**config.mk**
```make
export PLATFORM = ihp-sg13g2
export DESIGN_NAME = chroma_key_pipe_flat
export DESIGN_NICKNAME = d
export VERILOG_FILES = /design/src/rtl/chroma_key_pipe_if.sv /design/src/rtl/chroma_key_pipe.sv /design/src/flat_wrapper.sv
export SDC_FILE = /design/constraint.sdc
export NUM_CORES = 1
export LEC_CHECK = 0
export BUFFER_PORTS_ARGS = -buffer_cell sg13g2_buf_2
export CORE_MARGIN = 17
export CORE_UTILIZATION = 67
export DETAILED_ROUTE_END_ITERATION = 8
export PLACE_DENSITY = 0.92
export SYNTH_ARGS = -nofsm -noshare
export SYNTH_HDL_FRONTEND = slang
export SYNTH_SLANG_ARGS = --single-unit
```
**constraint.sdc**
```tcl
create_clock -name clk -period 7.1 [get_ports clk]
set_clock_uncertainty 0.15 [all_clocks]
set_input_delay 0.71 -clock clk [delete_from_list [all_inputs] [get_ports clk]]
set_output_delay 0.71 -clock clk [all_outputs]
set_load 0.005 [all_outputs]
```
**src/rtl/chroma_key_pipe_if.sv**
```systemverilog
// ============================================================================
// chroma_key_pipe_if : pixel stream into and out of the chroma-key stage
// Revision 1.0
// ============================================================================
`default_nettype none
`timescale 1ns/1ps

interface chroma_key_pipe_if #(
  parameter int DW = 8
) ();
  logic          in_valid;
  logic          in_sof;
  logic [DW-1:0] in_r;
  logic [DW-1:0] in_g;
  logic [DW-1:0] in_b;
  logic          out_valid;
  logic          out_sof;
  logic [DW-1:0] out_r;
  logic [DW-1:0] out_g;
  logic [DW-1:0] out_b;
  logic          out_keyed;

  // master: pixel source and sink around the stage; slave: the stage itself
  modport master (
    output in_valid, in_sof, in_r, in_g, in_b,
    input  out_valid, out_sof, out_r, out_g, out_b, out_keyed
  );
  modport slave (
    input  in_valid, in_sof, in_r, in_g, in_b,
    output out_valid, out_sof, out_r, out_g, out_b, out_keyed
  );
endinterface

`default_nettype wire

```
**src/rtl/chroma_key_pipe.sv**
```systemverilog
// ============================================================================
// chroma_key_pipe : 3-stage chroma-key scorer/filler with per-frame key count
// Revision 1.0
// ============================================================================
`default_nettype none
`timescale 1ns/1ps

module chroma_key_pipe #(
  parameter int DW         = 8,
  parameter int CNTW       = 20,
  parameter int THRESH_RST = 82906
) (
  input  wire logic            clk,
  input  wire logic            rst_n,
  chroma_key_pipe_if.slave     px,
  input  wire logic            key_en,
  input  wire logic [1:0]      key_sel,
  input  wire logic [1:0]      mode,
  input  wire logic [DW-1:0]   bg_r,
  input  wire logic [DW-1:0]   bg_g,
  input  wire logic [DW-1:0]   bg_b,
  input  wire logic [3*DW-1:0] thresh,
  output logic [CNTW-1:0]      frame_key_count,
  output logic                 count_valid
);

  localparam logic [3*DW-1:0] c_thresh_init = (3*DW)'(THRESH_RST);
  localparam logic [CNTW-1:0] c_cnt_max     = '1;

  // ---------------- shadow configuration ----------------
  logic            r_sh_en;
  logic [1:0]      r_sh_sel;
  logic [1:0]      r_sh_mode;
  logic [DW-1:0]   r_sh_bg_r, r_sh_bg_g, r_sh_bg_b;
  logic [3*DW-1:0] r_sh_thresh;

  logic w_load;
  assign w_load = px.in_valid & px.in_sof;

  always_ff @(posedge clk or negedge rst_n) begin
    if (!rst_n) begin
      r_sh_en     <= 1'b0;
      r_sh_sel    <= 2'd0;
      r_sh_mode   <= 2'd0;
      r_sh_bg_r   <= '0;
      r_sh_bg_g   <= '0;
      r_sh_bg_b   <= '0;
      r_sh_thresh <= c_thresh_init;
    end else if (w_load) begin
      r_sh_en     <= key_en;
      r_sh_sel    <= key_sel;
      r_sh_mode   <= mode;
      r_sh_bg_r   <= bg_r;
      r_sh_bg_g   <= bg_g;
      r_sh_bg_b   <= bg_b;
      r_sh_thresh <= thresh;
    end
  end

  // The sof pixel itself must already see the newly loaded configuration
  logic            w_cfg_en;
  logic [1:0]      w_cfg_sel;
  logic [1:0]      w_cfg_mode;
  logic [DW-1:0]   w_cfg_bg_r, w_cfg_bg_g, w_cfg_bg_b;
  logic [3*DW-1:0] w_cfg_thresh;

  assign w_cfg_en     = w_load ? key_en  : r_sh_en;
  assign w_cfg_sel    = w_load ? key_sel : r_sh_sel;
  assign w_cfg_mode   = w_load ? mode    : r_sh_mode;
  assign w_cfg_bg_r   = w_load ? bg_r    : r_sh_bg_r;
  assign w_cfg_bg_g   = w_load ? bg_g    : r_sh_bg_g;
  assign w_cfg_bg_b   = w_load ? bg_b    : r_sh_bg_b;
  assign w_cfg_thresh = w_load ? thresh  : r_sh_thresh;

  // ---------------- stage 1: channel select and differences ----------------
  logic [DW-1:0] w_k, w_a, w_b;

  always_comb begin
    w_k = px.in_g;
    w_a = px.in_r;
    w_b = px.in_b;
    case (w_cfg_sel)
      2'd1: begin
        w_k = px.in_b;
        w_a = px.in_r;
        w_b = px.in_g;
      end
      2'd2: begin
        w_k = px.in_r;
        w_a = px.in_g;
        w_b = px.in_b;
      end
      default: ;
    endcase
  end

  logic            r1_valid, r1_sof, r1_gt, r1_en;
  logic [DW-1:0]   r1_r, r1_g, r1_b, r1_k, r1_d1, r1_d2;
  logic [1:0]      r1_mode;
  logic [DW-1:0]   r1_bg_r, r1_bg_g, r1_bg_b;
  logic [3*DW-1:0] r1_thresh;

  always_ff @(posedge clk or negedge rst_n) begin
    if (!rst_n) begin
      r1_valid  <= 1'b0;
      r1_sof    <= 1'b0;
      r1_gt     <= 1'b0;
      r1_en     <= 1'b0;
      r1_r      <= '0;
      r1_g      <= '0;
      r1_b      <= '0;
      r1_k      <= '0;
      r1_d1     <= '0;
      r1_d2     <= '0;
      r1_mode   <= 2'd0;
      r1_bg_r   <= '0;
      r1_bg_g   <= '0;
      r1_bg_b   <= '0;
      r1_thresh <= '0;
    end else begin
      r1_valid  <= px.in_valid;
      r1_sof    <= px.in_valid & px.in_sof;
      // differences may wrap when k is not dominant; r1_gt masks them later
      r1_gt     <= (w_k > w_a) && (w_k > w_b);
      r1_en     <= w_cfg_en;
      r1_r      <= px.in_r;
      r1_g      <= px.in_g;
      r1_b      <= px.in_b;
      r1_k      <= w_k;
      r1_d1     <= w_k - w_a;
      r1_d2     <= w_k - w_b;
      r1_mode   <= w_cfg_mode;
      r1_bg_r   <= w_cfg_bg_r;
      r1_bg_g   <= w_cfg_bg_g;
      r1_bg_b   <= w_cfg_bg_b;
      r1_thresh <= w_cfg_thresh;
    end
  end

  // ---------------- stage 2: first partial product ----------------
  logic [2*DW-1:0] w_p1;
  assign w_p1 = {{DW{1'b0}}, r1_k} * {{DW{1'b0}}, r1_d1};

  logic            r2_valid, r2_sof, r2_gt, r2_en;
  logic [DW-1:0]   r2_r, r2_g, r2_b, r2_d2;
  logic [2*DW-1:0] r2_p1;
  logic [1:0]      r2_mode;
  logic [DW-1:0]   r2_bg_r, r2_bg_g, r2_bg_b;
  logic [3*DW-1:0] r2_thresh;

  always_ff @(posedge clk or negedge rst_n) begin
    if (!rst_n) begin
      r2_valid  <= 1'b0;
      r2_sof    <= 1'b0;
      r2_gt     <= 1'b0;
      r2_en     <= 1'b0;
      r2_r      <= '0;
      r2_g      <= '0;
      r2_b      <= '0;
      r2_d2     <= '0;
      r2_p1     <= '0;
      r2_mode   <= 2'd0;
      r2_bg_r   <= '0;
      r2_bg_g   <= '0;
      r2_bg_b   <= '0;
      r2_thresh <= '0;
    end else begin
      r2_valid  <= r1_valid;
      r2_sof    <= r1_sof;
      r2_gt     <= r1_gt;
      r2_en     <= r1_en;
      r2_r      <= r1_r;
      r2_g      <= r1_g;
      r2_b      <= r1_b;
      r2_d2     <= r1_d2;
      r2_p1     <= w_p1;
      r2_mode   <= r1_mode;
      r2_bg_r   <= r1_bg_r;
      r2_bg_g   <= r1_bg_g;
      r2_bg_b   <= r1_bg_b;
      r2_thresh <= r1_thresh;
    end
  end

  // ---------------- stage 3: score, compare, fill ----------------
  logic [3*DW-1:0] w_score;
  logic            w_keyed;
  logic [DW-1:0]   w_fill_r, w_fill_g, w_fill_b;

  assign w_score = r2_gt ? ({{DW{1'b0}}, r2_p1} * {{(2*DW){1'b0}}, r2_d2}) : '0;
  assign w_keyed = r2_en & (w_score > r2_thresh);

  always_comb begin
    w_fill_r = r2_r;
    w_fill_g = r2_g;
    w_fill_b = r2_b;
    case (r2_mode)
      2'd0: if (w_keyed) begin
        w_fill_r = '0;
        w_fill_g = '0;
        w_fill_b = '0;
      end
      2'd1: if (w_keyed) begin
        w_fill_r = r2_bg_r;
        w_fill_g = r2_bg_g;
        w_fill_b = r2_bg_b;
      end
      2'd2: begin
        w_fill_r = w_keyed ? '1 : '0;
        w_fill_g = w_keyed ? '1 : '0;
        w_fill_b = w_keyed ? '1 : '0;
      end
      default: ;
    endcase
  end

  always_ff @(posedge clk or negedge rst_n) begin
    if (!rst_n) begin
      px.out_valid <= 1'b0;
      px.out_sof   <= 1'b0;
      px.out_r     <= '0;
      px.out_g     <= '0;
      px.out_b     <= '0;
      px.out_keyed <= 1'b0;
    end else begin
      px.out_valid <= r2_valid;
      px.out_sof   <= r2_sof;
      if (r2_valid) begin
        px.out_r     <= w_fill_r;
        px.out_g     <= w_fill_g;
        px.out_b     <= w_fill_b;
        px.out_keyed <= w_keyed;
      end
    end
  end

  // ---------------- per-frame keyed-pixel counter ----------------
  logic [CNTW-1:0] r_acc;
  logic            r_seen;

  always_ff @(posedge clk or negedge rst_n) begin
    if (!rst_n) begin
      r_acc           <= '0;
      r_seen          <= 1'b0;
      frame_key_count <= '0;
      count_valid     <= 1'b0;
    end else begin
      count_valid <= 1'b0;
      if (px.out_valid && px.out_sof) begin
        if (r_seen) begin
          frame_key_count <= r_acc;
          count_valid     <= 1'b1;
        end
        r_acc  <= {{(CNTW-1){1'b0}}, px.out_keyed};
        r_seen <= 1'b1;
      end else if (px.out_valid && px.out_keyed && (r_acc != c_cnt_max)) begin
        r_acc <= r_acc + 1'b1;
      end
    end
  end

endmodule

`default_nettype wire

```
**src/flat_wrapper.sv**
```systemverilog
// flat-port wrapper written by rule: the top's interface ports become plain ports
module chroma_key_pipe_flat 
#(
  parameter int DW         = 8,
  parameter int CNTW       = 20,
  parameter int THRESH_RST = 82906
)
  (clk, rst_n, key_en, key_sel, mode, bg_r, bg_g, bg_b, thresh, frame_key_count, count_valid, px_in_valid, px_in_sof, px_in_r, px_in_g, px_in_b, px_out_valid, px_out_sof, px_out_r, px_out_g, px_out_b, px_out_keyed);
  chroma_key_pipe_if #(.DW(DW)) px_i ();
  input  wire logic clk;
  input  wire logic rst_n;
  input  wire logic key_en;
  input  wire logic [1:0] key_sel;
  input  wire logic [1:0] mode;
  input  wire logic [DW-1:0] bg_r;
  input  wire logic [DW-1:0] bg_g;
  input  wire logic [DW-1:0] bg_b;
  input  wire logic [3*DW-1:0] thresh;
  output logic [CNTW-1:0] frame_key_count;
  output logic count_valid;
  input wire logic [$bits(px_i.in_valid)-1:0] px_in_valid;
  input wire logic [$bits(px_i.in_sof)-1:0] px_in_sof;
  input wire logic [$bits(px_i.in_r)-1:0] px_in_r;
  input wire logic [$bits(px_i.in_g)-1:0] px_in_g;
  input wire logic [$bits(px_i.in_b)-1:0] px_in_b;
  output wire logic [$bits(px_i.out_valid)-1:0] px_out_valid;
  output wire logic [$bits(px_i.out_sof)-1:0] px_out_sof;
  output wire logic [$bits(px_i.out_r)-1:0] px_out_r;
  output wire logic [$bits(px_i.out_g)-1:0] px_out_g;
  output wire logic [$bits(px_i.out_b)-1:0] px_out_b;
  output wire logic [$bits(px_i.out_keyed)-1:0] px_out_keyed;
  assign px_i.in_valid = px_in_valid;
  assign px_i.in_sof = px_in_sof;
  assign px_i.in_r = px_in_r;
  assign px_i.in_g = px_in_g;
  assign px_i.in_b = px_in_b;
  assign px_out_valid = px_i.out_valid;
  assign px_out_sof = px_i.out_sof;
  assign px_out_r = px_i.out_r;
  assign px_out_g = px_i.out_g;
  assign px_out_b = px_i.out_b;
  assign px_out_keyed = px_i.out_keyed;
  chroma_key_pipe #(.DW(DW), .CNTW(CNTW), .THRESH_RST(THRESH_RST)) u_core (.clk(clk), .rst_n(rst_n), .px(px_i), .key_en(key_en), .key_sel(key_sel), .mode(mode), .bg_r(bg_r), .bg_g(bg_g), .bg_b(bg_b), .thresh(thresh), .frame_key_count(frame_key_count), .count_valid(count_valid));
endmodule
```
After elaboration in Yosys (flattened, before gate mapping):

Index checks and enable logic that the tools add are counted.

* register bits after elaboration: 299
* output and inout port bits: 48
* logic and storage cells: 83

* $add $sub $neg: 3
* $mul: 2
* $lt $le $gt $ge: 3
* eq/ne operators: 5
* mux-type cells: 20
* bitwise logic cells: 2
* reductions and logical operators: 7

Operators by type and width (number)
* 2-to-1 mux 8 bit: 9
* one-hot mux 8 bit (3 select lines): 3
* 2-to-1 mux 24 bit: 2
* 2-to-1 mux 20 bit: 2
* greater-than comparator 24 bit: 1
* multiplier 16 x 8 -> 24 bit: 1
* adder 20 x 1 -> 20 bit (second input constant): 1
* != test 20 bit (second input constant): 1
* greater-than comparator 8 bit: 2
* multiplier 8 x 8 -> 16 bit: 1
* one-hot mux 8 bit (2 select lines): 1
* subtractor 8 bit: 2
* == test 2 x 1 -> 1 bit (second input constant): 2
* == test 2 bit (second input constant): 2
* logical AND 1 bit: 4
* bitwise AND 1 bit: 2
* logical NOT 2 bit: 1
* 2-to-1 mux 1 bit: 2
* 2-to-1 mux 2 bit: 1
* AND reduction 2 bit: 1
* nonzero test 2 bit: 1

Depth between registers and ports, before layout:

* depth in word-level cells: 6
* depth in mapped cells: 33
* depth with buffers taken out: 22

Least setup slack after synthesis:

OpenSTA, ideal clock, no wires.

* path type: reg-to-reg
* start point: register u_core.r2_d2[3]
* end point: register, netlist name u_core.px.out_b[0]
* data arrival time: 3633 ps
* path slack: 3188 ps
* cell stages (with the launch flop): 32
* buffers on the path: 9
* period minus slack after synthesis: 3912 ps
* cell sequence: dfrbpq_1 buf_4 buf_4 buf_4 nand2_1 o21ai_1 buf_1 xnor2_1 a21oi_1 a22oi_1 xnor2_1 xor2_1 xnor2_1 buf_2 xor2_1 buf_1 mux2_1 a22oi_1 nand4_1 a221oi_1 nand4_1 nor4_1 nand2b_1 a21o_1 a221oi_1 or3_1 buf_4 a221oi_1 buf_8 buf_16 a22oi_1 a22oi_1

* word-level cells in the longest chain between the ends: 6
* elaborated cells on any way between the ends: 8
* those cells by class: mul (1); order compare (1); mux (5); bitwise (1)

Ends and longest elaborated chain
* start: declaration: line chroma_key_pipe.sv:145 `logic [DW-1:0] r2_r, r2_g, r2_b, r2_d2;`
* start signal: assignment: line chroma_key_pipe.sv:175 `r2_d2 <= r1_d2;`
* multiplier 16 x 8 -> 24 bit *: line chroma_key_pipe.sv:190 `assign w_score = r2_gt ? ({{DW{1'b0}}, r2_p1} * {{(2*DW){1'b0}}, r2_d2}) : '0;`
* 2-to-1 mux 24 bit *: line chroma_key_pipe.sv:190
* greater-than comparator 24 bit *: line chroma_key_pipe.sv:191 `assign w_keyed = r2_en & (w_score > r2_thresh);`
* bitwise AND 1 bit *: line chroma_key_pipe.sv:191
* 2-to-1 mux 8 bit, on equally long branches: line chroma_key_pipe.sv:211, chroma_key_pipe.sv:198, chroma_key_pipe.sv:203
* one-hot mux 8 bit (3 select lines) *: line chroma_key_pipe.sv:197 `case (r2_mode)`

Mark *: on every way between the ends. The rest lies on a longest branch, timed or not.
A chain may end at the register's enable or synchronous reset.

Final worst setup path:

* start point: register u_core.r2_d2[3]
* end point: register, netlist name u_core.px.out_b[5]

* word-level cells in the longest chain between the ends: 6
* elaborated cells on any way between the ends: 8
* those cells by class: mul (1); order compare (1); mux (5); bitwise (1)

Ends and longest elaborated chain (line)
* multiplier 16 x 8 -> 24 bit *: chroma_key_pipe.sv:190
* 2-to-1 mux 24 bit *: chroma_key_pipe.sv:190
* greater-than comparator 24 bit *: chroma_key_pipe.sv:191
* bitwise AND 1 bit *: chroma_key_pipe.sv:191
* 2-to-1 mux 8 bit, on equally long branches: chroma_key_pipe.sv:211, chroma_key_pipe.sv:198, chroma_key_pipe.sv:203
* one-hot mux 8 bit (3 select lines) *: chroma_key_pipe.sv:197

Marked as above.

==> impl_results.md <==
- Share of the synthesized area in the top cell type: 38.6%
- Max H-tree Level: 3
- Total of max-cap violations: 0
- CTS Buf Count: 45
- CTS max path bufs: 3
- Warnings, synthesis: 1
- Mapped Avg Cell Area: 14.9 µm²
- Final wirelength: 75900 µm
- Top FF cell, synth: dfrbpq_1
- Complex-gate fraction of the synthesized area: 14.8%
- # setup viols final: 0
- DR vias/cell: 7.35
- Area grow syn2layout: 5.92%
- Die Footprint: 70800 µm²
- Period Utilization, post-route: 77.8%
- Tapcells: 0
- Clock slew at reported path FFs: 0.03 ns
- Initial Utilization: 68.8%
- Clock sink count: 284
- Post-synthesis register bit count: 284
- HP Class: reg -> reg
- Vias: 18596
- Drt pass-1 iters: 4
- Worst setup SP type: flip-flop
- Grt ovf: 0
- Simple-gate share of the synthesized area: 20.4%
- Slew HR: 71.4%
- Cts repair resizes: 0
- CP Capture Type: flip-flop
- Post-synthesis mux area share: 4.53%
- Detail Route Antenna Nets: 0
- Post-synthesis sequential area ratio: 38.6%
- Max-fanout violation count: 0
- Hold bufs inserted after CTS: 0
- Ant diodes: 0
- Largest area contributor in the netlist: dfrbpq_1
- Net Count, Synth: 2503
- Routed WL per cell: 30.0 µm
- Status: finished, final reports clean
- Layout cell share with drive strength beyond 1: 7.43%
- Fin crit period: 5.53 ns
- Skew-Pair Late Insertion Delay: 0.32 ns
- Fin. Hold Viols: 0
- Main combinational cell family by area after synthesis: simple AND/OR/NAND/NOR gates
- Overall Global Routing Usage: 13.8%
- Post-Syn Instances: 2422
- Post-CTS Setup Bufs: 0
- Num rows: 60
- Largest net degree at the start of global routing: 9
- Global-route wire length before repair: 118000 µm
- Die width: 266 µm
- Count of different cell masters after synthesis: 34
- Synth top area cells: dfrbpq_1 39%, xnor2_1 9.1%, nand2_1 6.1%, xor2_1 5.1%, o21ai_1 4.6%
- Count of final max-slew check failures: 0
- Initial DRC count: 1863
- RSZ-0062 raised after global routing: no
- Xor/xnor share of the synthesized area: 14.3%
- Required time of the critical path: 7.12 ns
- CTS Root Cell: buf_8
- Setup tns final: 0 ns
- Post-Synthesis Cell Area: 36100 µm²
- Buffers on Ports: 128
- IO Pins: 129
- Routability congestion estimate: 0.562
- Final nets: 2608
- Vias in the first global route: 17209
- Critical setup path kind: reg -> reg
- TritonCTS clock tree: done
- Post-DP Area: 36200 µm²
- Core ar.: 52500 µm²
- R2R Setup Slk: 1.57 ns
- Initial antenna violation count: 0
- Design Area, Final: 38200 µm²
- Critical path fanouts, max: 8
- Die Y: 266 µm
- Post-DP HPWL: 54700 µm
- Fmax achieved: 181 MHz
- Worst Tran Pin Value: 0.717 ns
- Worst Path Arrival: 5.54 ns
- Post-route DRC: 0
-- routing by layer --
metal / wire (µm) / up-vias / track usage [%]
Metal5: 115 / - / 0.0196
Metal4: 8880 / 33 / 2.06
Metal3: 28200 / 1360 / 18.0
Metal2: 38800 / 8622 / 37.4
Metal1: - / 8581 / -
-- metrics by stage --
| step | hold WS, ns | instances | util (%) | setup WS (ns) |
|---|---|---|---|---|
| global route | 0.0166 | 2530 | 72.8 | 1.17 |
| CTS | 0.00907 | 2530 | 72.8 | 1.71 |
| floorplan | 0.0336 | 2422 | - | 3.19 |
| detailed placement | 0.0342 | 2480 | 69.0 | 1.96 |
| global placement | 0.0342 | 2480 | 69.0 | 2.35 |
| finish | 0.0307 | 2530 | 72.8 | 1.57 |
-- sequential cells by signal (all words and copies together), names as in the netlist, 10 cells and up --
register	cells
u_core.frame_key_count	20
u_core.r1_thresh	10
u_core.r_sh_thresh	23
u_core.r2_thresh	24
u_core.r2_p1	16
u_core.r_acc	20
-- critical path: stages, from the launching register on --
cell	delay, ns
dfrbpq_1	0.26
buf_1	0.20
a22oi_1	0.11
o21ai_1	0.30
xor2_1	0.29
nor3_1	0.11
nor3_1	0.27
nor2_1	0.10
xnor2_1	0.15
o21ai_1	0.25
nand3_1	0.21
a22oi_1	0.29
o21ai_1	0.23
a21o_1	0.17
a221oi_1	0.16
nand4_1	0.20
nor4_1	0.27
a221oi_1	0.17
a221oi_1	0.18
or3_1	0.22
nand2_1	0.21
buf_1	0.21
buf_1	0.22
a221oi_1	0.28
a22oi_1	0.15
-- cell type report --
type                            instances  area, µm²
Inverter                               83        452
Timing Repair Buffer                  289       2330
Clock inverter                          1       10.9
Clock buffer                           49       2030
Multi-Input combinational cell       1824      19500
Sequential cell                       284      13900
Fill cell                            2088      14300
-- synth_stat cells (31+ instances only) --
master,instances
xor2_1,128
a21oi_1,116
and2_1,71
o21ai_1,184
nor2b_1,50
nand3_1,62
nand2_1,301
xnor2_1,227
nor2_1,150
a22oi_1,103
inv_1,83
nand4_1,31
nor3_1,37
dfrbpq_1,284
a221oi_1,61
mux2_1,90
or2_1,52
buf_1,168
a21o_1,45
nand2b_1,42
-- final timing paths --
check / startpoint / end / cells past startpoint
setup reg to reg: u_core.r2_d2[3] / u_core.px.out_b[5] / 24
min in group asynchronous: rst_n / u_core.r1_bg_g[2] / 1
hold reg to reg: u_core.r1_b[6] / u_core.r2_b[6] / 0
max in group asynchronous: rst_n / u_core.r2_thresh[13] / 7
hold / removal: u_core.r1_b[6] / u_core.r2_b[6] / 0
setup / recovery: u_core.r2_d2[3] / u_core.px.out_b[5] / 24
-- cell usage in the layout (no fill, tap or decap), types with 5 or more instances in the layout --
master    instances
or3_1            12
buf_2           128
nand2b_1         42
nand3_1          62
a21oi_1         116
mux2_1           90
nor2_1          150
buf_8             9
nand2_1         301
nand4_1          31
nor4_1           12
nor2b_1          50
or4_1             5
buf_16           40
inv_1            83
nand3b_1         12
or2_1            52
a22oi_1         103
dfrbpq_1        284
buf_1           161
nor3_1           37
xnor2_1         227
xor2_1          128
a21o_1           45
a221oi_1         61
and3_1           19
o21ai_1         184
and2_1           71
-- logic make-up after synthesis --
kind of cell / count (synthesis)
xor+xnor: 355
buf+inv: 314
mux: 90
compound gates: 511
flops: 284
simple gates: 868
Power is left out: the tool's default activity adds up to more than one toggle a clock period on the data nets, which glitch-free logic cannot reach.
